File: config.mk
export PLATFORM = ihp-sg13g2
export DESIGN_NAME = sd_block_arbiter_flat
export DESIGN_NICKNAME = d
export VERILOG_FILES = /design/src/rtl/sd_block_arbiter_if.sv /design/src/rtl/sd_block_arbiter.sv /design/src/flat_wrapper.sv
export SDC_FILE = /design/constraint.sdc
export NUM_CORES = 1
export LEC_CHECK = 0
export BUFFER_PORTS_ARGS = -buffer_cell sg13g2_buf_2
export CAP_MARGIN = 10
export CORE_MARGIN = 25
export CORE_UTILIZATION = 35
export CTS_BUF_LIST = sg13g2_buf_4
export DETAILED_ROUTE_END_ITERATION = 16
export PLACE_DENSITY = 0.7
export SYNTH_ARGS = -nofsm -noshare
export SYNTH_HDL_FRONTEND = slang
export SYNTH_SLANG_ARGS = --single-unit
File: constraint.sdc
create_clock -name CLK -period 1.6 [get_ports CLK]
set_input_delay 0.08 -clock CLK [delete_from_list [all_inputs] [get_ports CLK]]
set_output_delay 0.08 -clock CLK [all_outputs]
set_load 0.1 [all_outputs]
File: src/rtl/sd_block_arbiter_if.sv
// Bus bundle between the block arbiter, its requesters and the SD controller.
interface sd_block_arbiter_if #(
   parameter int NREQ = 2
);
   logic [NREQ-1:0]      REQ;
   logic [NREQ-1:0]      REQ_WRITE;
   logic [32*NREQ-1:0]   REQ_ADDR;
   logic [32*NREQ-1:0]   REQ_WDATA;
   logic [NREQ-1:0]      GNT;
   logic [7:0]           RDATA;
   logic [NREQ-1:0]      RVALID;
   logic [NREQ-1:0]      WTAKE;
   logic [NREQ-1:0]      DONE;
   logic [NREQ-1:0]      ERR;
   logic                 SD_READY;
   logic                 SD_BYTE_READY;
   logic [7:0]           SD_RDATA;
   logic                 SD_WTAKE;
   logic                 SD_READ;
   logic                 SD_WRITE;
   logic [31:0]          SD_ADDR;
   logic [31:0]          SD_WDATA;

   // arbiter side
   modport slave (
      input  REQ, REQ_WRITE, REQ_ADDR, REQ_WDATA,
      input  SD_READY, SD_BYTE_READY, SD_RDATA, SD_WTAKE,
      output GNT, RDATA, RVALID, WTAKE, DONE, ERR,
      output SD_READ, SD_WRITE, SD_ADDR, SD_WDATA
   );

   // requesters plus SD controller side
   modport master (
      output REQ, REQ_WRITE, REQ_ADDR, REQ_WDATA,
      output SD_READY, SD_BYTE_READY, SD_RDATA, SD_WTAKE,
      input  GNT, RDATA, RVALID, WTAKE, DONE, ERR,
      input  SD_READ, SD_WRITE, SD_ADDR, SD_WDATA
   );
endinterface

File: src/rtl/sd_block_arbiter.sv
// Round-robin arbiter sharing one SD controller between NREQ block requesters.
//
// state | meaning
// IDLE  | no owner; grant when controller ready and any REQ set
// ISSUE | CTRL_READ/CTRL_WRITE held until controller drops READY
// XFER  | counting bytes (read) or words (write) to the block size
// FIN   | one-cycle DONE/ERR strobe to the owner, then release
module sd_block_arbiter #(
   parameter int NREQ           = 2,
   parameter int BLOCK_BYTES    = 512,
   parameter int TIMEOUT_CYCLES = 1000000
) (
   input logic              CLK,
   input logic              RST,
   sd_block_arbiter_if.slave bus
);
   localparam int PW = (NREQ > 1) ? $clog2(NREQ) : 1;
   localparam int CW = $clog2(BLOCK_BYTES) + 1;
   localparam int TW = (TIMEOUT_CYCLES > 1) ? $clog2(TIMEOUT_CYCLES) : 1;
   localparam logic [CW-1:0] RD_TARGET = CW'(BLOCK_BYTES);
   localparam logic [CW-1:0] WR_TARGET = CW'(BLOCK_BYTES / 4);
   localparam logic [TW-1:0] TO_LAST   = TW'(TIMEOUT_CYCLES - 1);

   typedef enum logic [1:0] {IDLE, ISSUE, XFER, FIN} state_t;

   state_t          state, state_nxt;
   logic [PW-1:0]   ptr, owner, pick, idx;
   int              idx_i;
   logic            pick_vld, grant;
   logic            dir, to_flag;
   logic [CW-1:0]   cnt;
   logic [TW-1:0]   to_cnt;
   logic            byte_prev, wtake_prev, byte_ev, word_ev;
   logic [NREQ-1:0] owner_oh;
   logic            xfer_full, finish_ok, active, to_abort;

   assign byte_ev   = bus.SD_BYTE_READY & ~byte_prev;
   assign word_ev   = bus.SD_WTAKE & ~wtake_prev;
   assign owner_oh  = NREQ'(1) << owner;
   assign xfer_full = dir ? (cnt == WR_TARGET) : (cnt == RD_TARGET);
   assign finish_ok = (state == XFER) && xfer_full && bus.SD_READY;
   assign active    = (state == ISSUE) || (state == XFER);
   // a progress event in the same cycle as terminal count keeps the transfer alive
   assign to_abort  = active && (to_cnt == TO_LAST) && !byte_ev && !word_ev && !finish_ok;
   assign grant     = (state == IDLE) && bus.SD_READY && pick_vld;

   assign bus.GNT      = (state != IDLE) ? owner_oh : '0;
   assign bus.SD_READ  = (state == ISSUE) && !dir;
   assign bus.SD_WRITE = (state == ISSUE) && dir;
   assign bus.SD_WDATA = (state != IDLE) ? bus.REQ_WDATA[32*owner +: 32] : '0;
   assign bus.DONE     = (state == FIN) ? owner_oh : '0;
   assign bus.ERR      = (state == FIN && to_flag) ? owner_oh : '0;

   // round-robin search starting one past the last owner
   always_comb begin
      pick     = '0;
      pick_vld = 1'b0;
      idx_i    = 0;
      idx      = '0;
      for (int k = 1; k <= NREQ; k++) begin
         idx_i = (int'(ptr) + k) % NREQ;
         idx   = PW'(idx_i);
         if (!pick_vld && bus.REQ[idx]) begin
            pick     = idx;
            pick_vld = 1'b1;
         end
      end
   end

   // next-state decode
   always_comb begin
      state_nxt = state;
      case (state)
         IDLE:    if (grant) state_nxt = ISSUE;
         ISSUE: begin
            if (to_abort)           state_nxt = FIN;
            else if (!bus.SD_READY) state_nxt = XFER;
         end
         XFER:    if (finish_ok || to_abort) state_nxt = FIN;
         FIN:     state_nxt = IDLE;
         default: state_nxt = IDLE;
      endcase
   end

   // state register
   always_ff @(posedge CLK or negedge RST) begin
      if (!RST) state <= IDLE;
      else      state <= state_nxt;
   end

   // owner latch, counters, strobes and read data
   always_ff @(posedge CLK or negedge RST) begin
      if (!RST) begin
         ptr         <= PW'(NREQ - 1);
         owner       <= '0;
         dir         <= 1'b0;
         to_flag     <= 1'b0;
         cnt         <= '0;
         to_cnt      <= '0;
         byte_prev   <= 1'b0;
         wtake_prev  <= 1'b0;
         bus.SD_ADDR <= '0;
         bus.RDATA   <= '0;
         bus.RVALID  <= '0;
         bus.WTAKE   <= '0;
      end else begin
         byte_prev  <= bus.SD_BYTE_READY;
         wtake_prev <= bus.SD_WTAKE;
         bus.RVALID <= '0;
         bus.WTAKE  <= '0;
         case (state)
            IDLE: begin
               if (grant) begin
                  owner       <= pick;
                  ptr         <= pick;
                  dir         <= bus.REQ_WRITE[pick];
                  bus.SD_ADDR <= bus.REQ_ADDR[32*pick +: 32];
                  to_cnt      <= '0;
                  to_flag     <= 1'b0;
               end
            end
            ISSUE, XFER: begin
               if (state == ISSUE) cnt <= '0;
               if (state == XFER && !xfer_full) begin
                  if (!dir && byte_ev) begin
                     bus.RDATA  <= bus.SD_RDATA;
                     bus.RVALID <= owner_oh;
                     cnt        <= cnt + 1'b1;
                  end
                  if (dir && word_ev) begin
                     bus.WTAKE <= owner_oh;
                     cnt       <= cnt + 1'b1;
                  end
               end
               if (to_abort)                 to_flag <= 1'b1;
               else if (byte_ev || word_ev)  to_cnt  <= '0;
               else if (to_cnt != TO_LAST)   to_cnt  <= to_cnt + 1'b1;
            end
            FIN:     to_flag <= 1'b0;
            default: ;
         endcase
      end
   end
endmodule

File: src/flat_wrapper.sv
// flat-port wrapper written by rule: the top's interface ports become plain ports
module sd_block_arbiter_flat 
#(
   parameter int NREQ           = 2,
   parameter int BLOCK_BYTES    = 512,
   parameter int TIMEOUT_CYCLES = 1000000
)
  (CLK, RST, bus_REQ, bus_REQ_WRITE, bus_REQ_ADDR, bus_REQ_WDATA, bus_SD_READY, bus_SD_BYTE_READY, bus_SD_RDATA, bus_SD_WTAKE, bus_GNT, bus_RDATA, bus_RVALID, bus_WTAKE, bus_DONE, bus_ERR, bus_SD_READ, bus_SD_WRITE, bus_SD_ADDR, bus_SD_WDATA);
  sd_block_arbiter_if #(.NREQ(NREQ)) bus_i ();
  input logic CLK;
  input logic RST;
  input wire logic [$bits(bus_i.REQ)-1:0] bus_REQ;
  input wire logic [$bits(bus_i.REQ_WRITE)-1:0] bus_REQ_WRITE;
  input wire logic [$bits(bus_i.REQ_ADDR)-1:0] bus_REQ_ADDR;
  input wire logic [$bits(bus_i.REQ_WDATA)-1:0] bus_REQ_WDATA;
  input wire logic [$bits(bus_i.SD_READY)-1:0] bus_SD_READY;
  input wire logic [$bits(bus_i.SD_BYTE_READY)-1:0] bus_SD_BYTE_READY;
  input wire logic [$bits(bus_i.SD_RDATA)-1:0] bus_SD_RDATA;
  input wire logic [$bits(bus_i.SD_WTAKE)-1:0] bus_SD_WTAKE;
  output wire logic [$bits(bus_i.GNT)-1:0] bus_GNT;
  output wire logic [$bits(bus_i.RDATA)-1:0] bus_RDATA;
  output wire logic [$bits(bus_i.RVALID)-1:0] bus_RVALID;
  output wire logic [$bits(bus_i.WTAKE)-1:0] bus_WTAKE;
  output wire logic [$bits(bus_i.DONE)-1:0] bus_DONE;
  output wire logic [$bits(bus_i.ERR)-1:0] bus_ERR;
  output wire logic [$bits(bus_i.SD_READ)-1:0] bus_SD_READ;
  output wire logic [$bits(bus_i.SD_WRITE)-1:0] bus_SD_WRITE;
  output wire logic [$bits(bus_i.SD_ADDR)-1:0] bus_SD_ADDR;
  output wire logic [$bits(bus_i.SD_WDATA)-1:0] bus_SD_WDATA;
  assign bus_i.REQ = bus_REQ;
  assign bus_i.REQ_WRITE = bus_REQ_WRITE;
  assign bus_i.REQ_ADDR = bus_REQ_ADDR;
  assign bus_i.REQ_WDATA = bus_REQ_WDATA;
  assign bus_i.SD_READY = bus_SD_READY;
  assign bus_i.SD_BYTE_READY = bus_SD_BYTE_READY;
  assign bus_i.SD_RDATA = bus_SD_RDATA;
  assign bus_i.SD_WTAKE = bus_SD_WTAKE;
  assign bus_GNT = bus_i.GNT;
  assign bus_RDATA = bus_i.RDATA;
  assign bus_RVALID = bus_i.RVALID;
  assign bus_WTAKE = bus_i.WTAKE;
  assign bus_DONE = bus_i.DONE;
  assign bus_ERR = bus_i.ERR;
  assign bus_SD_READ = bus_i.SD_READ;
  assign bus_SD_WRITE = bus_i.SD_WRITE;
  assign bus_SD_ADDR = bus_i.SD_ADDR;
  assign bus_SD_WDATA = bus_i.SD_WDATA;
  sd_block_arbiter #(.NREQ(NREQ), .BLOCK_BYTES(BLOCK_BYTES), .TIMEOUT_CYCLES(TIMEOUT_CYCLES)) u_core (.CLK(CLK), .RST(RST), .bus(bus_i));
endmodule
==> flow_metrics.env, run 1 <==
export IMPL_synthDominantCellAreaShare_pct=47.2
export IMPL_coreArea_mm2=0.0234
export IMPL_r2r_start="u_core.to_cnt[0]$_DFFE_PN0P_"
export IMPL_antenna_cells=0
export IMPL_synth_nets=727
export IMPL_final_fill_count=1354
export IMPL_synth_seq_cells=82
export IMPL_yosys_cell_count_top_type="a21oi_1"
export IMPL_die_h_um=206
export IMPL_wire_per_inst_um=25.9
export IMPL_violations="fanout limit"
export IMPL_routed_wl_um=23500
export IMPL_tightestPinTransition_ns=0.253
export IMPL_first_global_vias=4970
export IMPL_clock_sinks=82
export IMPL_startpoint_type="flop"
export IMPL_critPathBufInv=4
export IMPL_yosysTopAreaCell="dfrbpq_1"
export IMPL_synth_area_per_cell_um2=14.6
export IMPL_ys_seq_area_share_pct=47.2
export IMPL_wl_metal2_um=11800
export IMPL_rsz0062_at_grt="false"
export IMPL_die_area_mm2=0.0424
export IMPL_worst_path_max_fanout=8
export IMPL_holdCritPathClass="in2reg"
export IMPL_worst_r2r_endpoint="u_core.to_cnt[1]$_DFFE_PN0P_"
export IMPL_hpwl_um=19200
export IMPL_wl_metal4_um=529
export IMPL_layout_drive_gt1_share_pct=28.4
export IMPL_hold_violations=0
export IMPL_drtIter0Drc=181
export IMPL_dpl_worst_slack_ns=0.194
export IMPL_ys_types=32
export IMPL_synth_cells=582
export IMPL_setup_viol=0
export IMPL_first_pass_iters=4
export IMPL_synthTopCellsByArea="dfrbpq_1 47%, a21oi_1 12%, nand2_1 7.4%"
export IMPL_syn2layout_area_growth_pct=38.0
export IMPL_worstPathCellList="nor2_1, buf_1, buf_2, buf_1, a21oi_1, buf_2"
export IMPL_crit_type="reg2out"
export IMPL_critPathSlowestCell="dfrbpq_1"
export IMPL_tns_ns=0
export IMPL_nets=1041
export IMPL_crit_family="buffers and inverters"
export IMPL_skew_ns=0.00659
export IMPL_ir_worst_vdd_mv=6.21
export IMPL_synthesis_area_mm2=0.00850
export IMPL_grt_pass1_wl_um=34200
export IMPL_drc=0
export IMPL_r2r_slack_ns=0.20
export IMPL_p_leak_nw=808
export IMPL_grt_usage_pct=7.14
export IMPL_critPathCapture="bus_SD_WDATA[21]"
export IMPL_fmax_ghz=0.684
export IMPL_die_width_um=206
export IMPL_multiInputGateArea_mm2=0.00403
export IMPL_initial_core_util_pct=36.3
export IMPL_fin_crit_sh_pct=91.3
export IMPL_cts_root_buf="buf_4"
export IMPL_p_per_area_mw_per_mm2=893
export IMPL_status="finished with violations"
export IMPL_cpPeakStageDelay_ns=0.26
export IMPL_io_pins=229
export IMPL_finalPower_mw=10.5
export IMPL_maxCapViolCount=0
export IMPL_slew_headroom_pct=89.9
export IMPL_arrival_ns=1.38
export IMPL_clock_latency_ns=0.29
export IMPL_overflow=0
export IMPL_taps=0
export IMPL_cts_buffers=17
export IMPL_min_period_ns=1.46
export IMPL_routabilityCongestion=0.646
export IMPL_setup_ws_ns=0.139
export IMPL_cp_startpoint="u_core.state[1]$_DFFE_PN0P_"
export IMPL_path_depth=6
export IMPL_seqCellArea_mm2=0.00402
export IMPL_critPathCaptureType="output port"
export IMPL_metal3WireLength_um=11200
export IMPL_vias=4949
export IMPL_vias_per_cell=5.45
export IMPL_synth_warnings=1
export IMPL_drv_fanout=1
export IMPL_drv_slew=0
export IMPL_cts_tree="done"
export IMPL_htreeDepth=4
export IMPL_clockBufferDepth=2
export IMPL_path_clk_slew_ns=0.05
export IMPL_grt_max_degree=17
export IMPL_synth_ff_type="dfrbpq_1"
export IMPL_rows=40
export IMPL_cp_required_ns=1.52
export IMPL_ant_nets=0
export IMPL_io_buffer_count=228
export IMPL_synthTopCellsByCount="112 x a21oi_1, 87 x nand2_1, 82 x dfrbpq_1"
export IMPL_antenna_found_initial=0
export IMPL_reg2regPathDepth=6
-- tightest hold or removal path, cell delays in order --
cell	delay (ns)
buf_2	0.06
a21oi_1	0.08
a21oi_1	0.06
-- state kept, by name, indices dropped and copies added, names as in the netlist --
name,flops
u_core.bus.RDATA,8
u_core.bus.RVALID,2
u_core.bus.SD_ADDR,32
u_core.bus.WTAKE,2
u_core.byte_prev,1
u_core.cnt,10
u_core.dir,1
u_core.owner,1
u_core.ptr,1
u_core.state,2
u_core.to_cnt,20
u_core.to_flag,1
u_core.wtake_prev,1
-- timing repair --
action	4_1_cts	5_1_grt
hold buffers	32	6
endpoints found under the hold margin	32	7
setup buffers	0	0
resized for setup	0	4
endpoints found under the setup margin	0	25
-- power by group --
group / switching [mW] / internal (mW) / total [mW]
sequential: 0.253 / 3.56 / 3.82
clock: 0.482 / 0.414 / 0.897
combinational: 4.50 / 1.27 / 5.77
total: 5.23 / 5.25 / 10.5
-- cell families (layout without fill, tap and decap cells) --
| group | after synthesis | in the layout | synth area share, % |
|---|---|---|---|
| flops | 82 | 82 | 47.2 |
| xor+xnor | 4 | 4 | 0.683 |
| mux | 16 | 16 | 3.41 |
| simple gates | 265 | 265 | 26.4 |
| buf+inv | 61 | 387 | 5.40 |
| compound gates | 154 | 154 | 16.9 |
-- stage by stage --
stage / instances / hold slack, ns / utilization (%) / instance area (µm²)
after floorplan: 582 / 0.112 / - / 8500
after global placement: 839 / 0.185 / 46.0 / 10800
after detailed placement: 839 / 0.186 / 46.0 / 10800
after CTS: 902 / 0.00150 / 49.6 / 11600
after global routing: 908 / 0.00417 / 50.1 / 11700
final: 908 / 0.0204 / 50.1 / 11700
-- worst min path at each step --
stage	startpoint	end	slack, ns	depth (start not counted)
after floorplan	bus_SD_BYTE_READY	u_core.byte_prev$_DFF_PN0_	0.11	0
after global placement	bus_SD_WTAKE	u_core.wtake_prev$_DFF_PN0_	0.19	1
after detailed placement	bus_SD_BYTE_READY	u_core.byte_prev$_DFF_PN0_	0.19	1
after CTS	RST	u_core.to_cnt[13]$_DFFE_PN0P_	0.001	1
after global routing	bus_REQ_ADDR[25]	u_core.bus.SD_ADDR[25]$_DFFE_PN0P_	0.004	3
final	bus_REQ_ADDR[25]	u_core.bus.SD_ADDR[25]$_DFFE_PN0P_	0.02	3
-- metal layers --
layer	share of wire (%)	track usage [%]
Metal2	50	16.8
Metal3	48	12.2
Metal4	2.2	0.0730
Metal5	0	0
-- cells in the final DEF, fill, tap and decap left out, drive strengths merged, types with 2 or more instances in the layout --
master and count:
nand2b 9, a21oi 112, nor4 10, inv 28
and2 44, nor2b 8, buf 321, nor3 11
xnor2 2, or3 3, nor2 62, or2 2
nand3b 4, nand3 12, a221oi 3, and4 4
dfrbpq 82, o21ai 33, xor2 2, nand2 87
nand4 7, dlygate4sd3 38, a21o 5, mux2 16
-- layout make-up --
| cell class | count | share of cell area [%] |
|---|---|---|
| clock inverters | 14 | 0.649 |
| multi-input cells | 439 | 34.3 |
| clock buffers | 17 | 2.10 |
| flip-flops and latches | 82 | 34.2 |
| inverters | 14 | 0.665 |
| repair buffers | 342 | 28.0 |
No activity file was read; power rests on OpenSTA's default activity.
==> run 2: changes to the inputs <==
--- a/config.mk
+++ b/config.mk
@@ -9,7 +9,7 @@
 export CAP_MARGIN = 10
 export CORE_MARGIN = 25
 export CORE_UTILIZATION = 35
-export CTS_BUF_LIST = sg13g2_buf_4
+export CTS_BUF_LIST = sg13g2_buf_16
 export DETAILED_ROUTE_END_ITERATION = 16
 export PLACE_DENSITY = 0.7
 export SYNTH_ARGS = -nofsm -noshare
==> run 2 against run 1 <==
Effect of this change:
- the run still ends with fanout limit unresolved
- clock power is 150% higher
- die area is the same
- critical path depth did not move
- setup slack improved by 0.020 ns
- design area shrank 0.63%
- flip-flop and latch count unchanged
- register-to-register slack about the same
- clock-buffer cell count did not move
- largest cell class unchanged
- fmax increased by 1.4%
- critical endpoint is now bus_SD_WDATA[29]
- critical path type unchanged
- global-route usage shrank 0.16 points
==> flow_metrics.env, run 2 (synthesized netlist as in run 1, its figures left out) <==
export IMPL_status="finished with violations"
export IMPL_violations="fanout limit"
export IMPL_skew_ns=0.00473
export IMPL_drc=0
export IMPL_slew_headroom_pct=89.8
export IMPL_crit_type="reg2out"
export IMPL_layout_drive_gt1_share_pct=29.2
export IMPL_layout_common_cells="232 x buf_2, 112 x a21oi_1, 87 x nand2_1"
export IMPL_startpoint_type="flop"
export IMPL_dp_cells=839
export IMPL_die_h_um=206
export IMPL_grt_pass1_wl_um=33500
export IMPL_setup_ws_ns=0.158
export IMPL_placed_area_mm2=0.0108
export IMPL_io_pins=229
export IMPL_hpwl_um=19200
export IMPL_maxCapViolCount=0
export IMPL_coreArea_mm2=0.0234
export IMPL_largestRegisters="u_core.bus.SD_ADDR: 32 flops, u_core.to_cnt: 20 flops, u_core.cnt: 10 flops"
export IMPL_design_area_mm2=0.0117
export IMPL_routabilityCongestion=0.646
export IMPL_clock_sinks=82
export IMPL_fmax_ghz=0.694
export IMPL_min_period_ns=1.44
export IMPL_syn2layout_area_growth_pct=37.1
export IMPL_nets=1005
export IMPL_die_width_um=206
export IMPL_die_area_mm2=0.0424
export IMPL_min_to="u_core.bus.RDATA[7]$_DFFE_PN0P_"
export IMPL_worst_path_max_fanout=8
export IMPL_dpl_worst_slack_ns=0.194
export IMPL_hold_violations=0
export IMPL_ir_worst_vdd_mv=12.4
export IMPL_reg2regPathDepth=6
export IMPL_overflow=0
export IMPL_wire_per_inst_um=26.2
export IMPL_io_buffer_count=228
export IMPL_fin_crit_sh_pct=90.1
export IMPL_path_clk_slew_ns=0.02
export IMPL_grt_usage_pct=6.99
export IMPL_antenna_cells=0
export IMPL_r2r_slack_ns=0.19
export IMPL_vias=4765
export IMPL_clock_latency_ns=0.21
export IMPL_grt_max_degree=17
export IMPL_first_global_vias=4856
export IMPL_cts_root_buf="buf_16"
export IMPL_rsz0062_at_grt="false"
export IMPL_r2r_start="u_core.to_cnt[0]$_DFFE_PN0P_"
export IMPL_cts_buffers=17
export IMPL_critPathCaptureType="output port"
export IMPL_p_leak_nw=816
export IMPL_rows=40
export IMPL_tightestPinTransition_ns=0.257
export IMPL_setup_viol=0
export IMPL_initial_core_util_pct=36.3
export IMPL_taps=0
export IMPL_drv_fanout=1
export IMPL_drv_slew=0
export IMPL_final_common_cell="buf_2"
export IMPL_clockBufferDepth=2
export IMPL_largest_reg_flops=32
export IMPL_htreeDepth=4
export IMPL_cts_tree="done"
export IMPL_routed_wl_um=22800
export IMPL_regMostFlops="u_core.bus.SD_ADDR"
export IMPL_holdPathStages=2
export IMPL_holdWs_ns=0.0593
export IMPL_tns_ns=0
export IMPL_cp_required_ns=1.52
export IMPL_antenna_found_initial=0
export IMPL_p_per_area_mw_per_mm2=1010
export IMPL_worst_r2r_endpoint="u_core.to_cnt[1]$_DFFE_PN0P_"
export IMPL_drtIter0Drc=204
export IMPL_hold_start="bus_SD_RDATA[7]"
export IMPL_arrival_ns=1.36
export IMPL_ant_nets=0
export IMPL_first_pass_iters=5
export IMPL_holdCritPathClass="in2reg"
export IMPL_fin_cells=872
export IMPL_vias_per_cell=5.46
[run 2: cell count changes in the layout (fill, tap and decap cells not counted)]
cell / delta
dlygate4sd3_1: -36
inv_1: +1
buf_16: +17
inv_2: -1
buf_4: -18
buf_1: +2
buf_2: -1
[run 2: how the worst max path moves through the flow]
stage / from / cells past startpoint / to
2_1_floorplan: u_core.state[1]$_DFFE_PN0P_ / 5 / bus_ERR[1]
3_5_place_dp: u_core.to_cnt[0]$_DFFE_PN0P_ / 6 / u_core.to_cnt[17]$_DFFE_PN0P_
3_3_place_gp: u_core.to_cnt[0]$_DFFE_PN0P_ / 6 / u_core.to_cnt[17]$_DFFE_PN0P_
5_1_grt: u_core.state[1]$_DFFE_PN0P_ / 6 / bus_SD_WDATA[29]
6_report: u_core.state[1]$_DFFE_PN0P_ / 6 / bus_SD_WDATA[29]
4_1_cts: u_core.state[1]$_DFFE_PN0P_ / 6 / bus_SD_WDATA[23]
[run 2: where the power goes]
| group | switching [mW] | internal (mW) | total [mW] |
|---|---|---|---|
| clock | 0.686 | 1.56 | 2.24 |
| sequential | 0.248 | 3.58 | 3.83 |
| combinational | 4.49 | 1.21 | 5.70 |
| total | 5.42 | 6.35 | 11.8 |
[run 2: per-layer routing]
metal	vias up	track usage (%)	wire length, µm
Metal3	55	12.1	11200
Metal1	2612	-	-
Metal5	-	0	0
Metal4	0	0.0313	204
Metal2	2098	16.2	11500
[run 2: final cells by class]
type	instances	area [µm²]
Fill cell	1359	11800
Multi-Input combinational cell	439	4030
Sequential cell	82	4020
Timing Repair Buffer	306	2690
Clock buffer	17	771
Clock inverter	14	76.2
Inverter	14	76.2
[run 2: timing repair]
item,in CTS,in global routing
gates resized for setup,0,0
hold buffers,2,0
setup buffers,0,0
endpoints found under the hold margin,2,0
[run 2: critical path: stages, from the launching register on]
cell      delay [ns]
dfrbpq_1        0.23
nor2_1          0.10
buf_1           0.16
buf_1           0.19
buf_1           0.19
a21oi_1         0.07
buf_2           0.20
[run 2: through the flow]
stage,util (%),total power [mW]
4_1_cts,49.7,11.8
6_report,49.7,11.8
2_1_floorplan,-,8.17
5_1_grt,49.7,12.2
3_3_place_gp,46.0,9.53
3_5_place_dp,46.0,9.55
==> run 3: changes to the inputs <==
--- a/config.mk
+++ b/config.mk
@@ -11,6 +11,7 @@
 export CORE_UTILIZATION = 35
 export CTS_BUF_LIST = sg13g2_buf_16
 export DETAILED_ROUTE_END_ITERATION = 16
+export MAX_ROUTING_LAYER = Metal4
 export PLACE_DENSITY = 0.7
 export SYNTH_ARGS = -nofsm -noshare
 export SYNTH_HDL_FRONTEND = slang
==> constraint.sdc (replaced) <==
create_clock -name CLK -period 1.6 [get_ports CLK]
set_input_delay 0.16 -clock CLK [delete_from_list [all_inputs] [get_ports CLK]]
set_output_delay 0.16 -clock CLK [all_outputs]
set_load 0.1 [all_outputs]
==> run 3 against run 2 <==
Effect of this change:
- the run still ends with fanout limit unresolved
- core utilization grew 2.8 points
- total power grew 6.5%
- sequential share of layout area shrank 1.8 points
- register-to-register slack lost 0.03 ns
- clock skew grew 0.0015 ns
- design area grew 5.6%
- global-route usage grew 3.1 points
- critical path depth is the same
- critical endpoint is now bus_SD_WDATA[15]
- highest routed layer unchanged
==> flow_metrics.env, run 3 (synthesized netlist as in run 1, its figures left out) <==
export IMPL_status="finished with violations"
export IMPL_violations="fanout limit"
export IMPL_ant_nets=0
export IMPL_tightestPinTransition_ns=0.275
export IMPL_setup_viol=0
export IMPL_design_area_mm2=0.0123
export IMPL_largestRegisters="u_core.bus.SD_ADDR: 32 flops, u_core.to_cnt: 20 flops, u_core.cnt: 10 flops"
export IMPL_hpwl_um=20000
export IMPL_metal3WireLength_um=11400
export IMPL_startpoint_type="flop"
export IMPL_final_fill_count=1349
export IMPL_grt_usage_pct=10.0
export IMPL_io_buffer_count=228
export IMPL_coreArea_mm2=0.0234
export IMPL_wire_per_inst_um=26.9
export IMPL_path_common_cell="buf_2"
export IMPL_grt_max_degree=17
export IMPL_largest_reg_flops=32
export IMPL_critPathCaptureType="output port"
export IMPL_maxCapViolCount=0
export IMPL_nets=1003
export IMPL_cts_resized=0
export IMPL_routabilityCongestion=0.812
export IMPL_worstPathCellList="nor2_1, buf_2, buf_2, buf_1, a21oi_1, buf_2"
export IMPL_taps=0
export IMPL_drtIter0Drc=155
export IMPL_p_per_area_mw_per_mm2=1020
export IMPL_path_clk_slew_ns=0.02
export IMPL_slew_headroom_pct=89.0
export IMPL_cts_buffers=17
export IMPL_overflow=0
export IMPL_die_area_mm2=0.0424
export IMPL_cp_required_ns=1.44
export IMPL_crit_family="buffers and inverters"
export IMPL_min_to="u_core.byte_prev$_DFF_PN0_"
export IMPL_clock_sinks=82
export IMPL_htreeDepth=4
export IMPL_vias=4765
export IMPL_rsz0062_at_grt="false"
export IMPL_hold_start="bus_SD_BYTE_READY"
export IMPL_critPathSlowestCell="dfrbpq_1"
export IMPL_critPathBufInv=4
export IMPL_grt_pass1_wl_um=34400
export IMPL_die_width_um=206
export IMPL_initial_core_util_pct=36.3
export IMPL_cts_root_buf="buf_16"
export IMPL_first_global_vias=4909
export IMPL_holdPathStages=1
export IMPL_r2r_slack_ns=0.16
export IMPL_rows=40
export IMPL_regMostFlops="u_core.bus.SD_ADDR"
export IMPL_layout_drive_gt1_share_pct=29.8
export IMPL_antenna_found_initial=0
export IMPL_cts_tree="done"
export IMPL_wl_metal4_um=324
export IMPL_clockBufferDepth=2
export IMPL_reg2regPathDepth=6
export IMPL_die_h_um=206
export IMPL_vias_per_cell=5.48
export IMPL_final_common_cell="buf_2"
export IMPL_fin_crit_sh_pct=91.3
export IMPL_arrival_ns=1.30
export IMPL_io_pins=229
export IMPL_hold_violations=0
export IMPL_antenna_cells=0
export IMPL_worst_path_max_fanout=8
export IMPL_holdCritPathClass="in2reg"
export IMPL_min_period_ns=1.46
export IMPL_clock_latency_ns=0.22
export IMPL_cts_setup_buffers=0
export IMPL_skew_ns=0.00626
export IMPL_wl_metal2_um=11700
export IMPL_worst_r2r_endpoint="u_core.to_flag$_DFFE_PN0P_"
export IMPL_ir_worst_vdd_mv=10.9
export IMPL_placed_area_mm2=0.0115
export IMPL_tns_ns=0
export IMPL_first_pass_iters=4
export IMPL_drv_slew=0
export IMPL_drc=0
export IMPL_drv_fanout=1
export IMPL_crit_type="reg2out"
export IMPL_routed_wl_um=23400
export IMPL_syn2layout_area_growth_pct=44.8
export IMPL_layout_common_cells="212 x buf_2, 112 x a21oi_1, 87 x nand2_1"
export IMPL_cpPeakStageDelay_ns=0.23
export IMPL_p_leak_nw=794
export IMPL_r2r_start="u_core.to_cnt[0]$_DFFE_PN0P_"
export IMPL_utilization_pct=52.5
export IMPL_fmax_ghz=0.685
export IMPL_holdBufCountCts=0
-- run 3: changes by cell type in the layout (fill, tap and decap cells not counted) --
cell | before | now
nor2b_1 | 7 | 6
buf_8 | 2 | 8
buf_4 | 0 | 1
dlygate4sd3_1 | 2 | 0
buf_16 | 17 | 33
buf_2 | 232 | 212
buf_1 | 70 | 67
nor2b_2 | 1 | 2
-- run 3: area by class of cell --
| class | instances | area, µm² | share of cell area, % |
|---|---|---|---|
| clock buffers | 17 | 771 | 6.26 |
| clock inverters | 14 | 76.2 | 0.619 |
| inverters | 14 | 76.2 | 0.619 |
| multi-input cells | 439 | 4030 | 32.7 |
| flip-flops and latches | 82 | 4020 | 32.6 |
| repair buffers | 304 | 3340 | 27.1 |
-- run 3: metrics by stage --
stage	power, mW	hold WS, ns	setup slack [ns]	std cells
5_1_grt	13.0	0.0250	0.0284	870
2_1_floorplan	8.17	0.192	-0.194	582
6_report	12.5	0.0449	0.140	870
3_3_place_gp	10.3	0.266	0.274	839
3_5_place_dp	10.3	0.270	0.198	839
4_1_cts	12.6	0.0292	0.0761	870
-- run 3: how the worst max path moves through the flow --
stage | start | end | slack [ns] | cells past startpoint
2_1_floorplan | u_core.state[1]$_DFFE_PN0P_ | bus_ERR[1] | -0.19 | 5
3_3_place_gp | u_core.cnt[6]$_DFFE_PN0P_ | u_core.bus.RDATA[6]$_DFFE_PN0P_ | 0.27 | 6
3_5_place_dp | u_core.to_cnt[0]$_DFFE_PN0P_ | u_core.to_flag$_DFFE_PN0P_ | 0.20 | 6
4_1_cts | u_core.state[0]$_DFFE_PN0P_ | bus_SD_WRITE | 0.08 | 4
5_1_grt | u_core.state[1]$_DFFE_PN0P_ | bus_SD_WDATA[15] | 0.03 | 6
6_report | u_core.state[1]$_DFFE_PN0P_ | bus_SD_WDATA[15] | 0.14 | 6
-- run 3: worst reg2reg max path, stage delays in order, from the launching register on --
cell,delay (ns)
dfrbpq_1,0.23
nand4_1,0.28
nor3_1,0.20
and4_1,0.31
buf_1,0.14
or2_1,0.08
and3_1,0.10
-- run 3: routing by layer --
layer   vias to the layer above  share of wire, %  GRT usage (%)
Metal1                     2603                 -              -
Metal2                     2108                50           16.9
Metal3                       54                49           12.5
Metal5                        -                 0              -
Metal4                        0               1.4              0
-- run 3: report_power, final --
| part | switching (mW) | internal (mW) |
|---|---|---|
| Clock | 0.667 | 1.56 |
| Sequential | 0.246 | 3.58 |
| Combinational | 4.62 | 1.86 |
| Total | 5.54 | 7.00 |
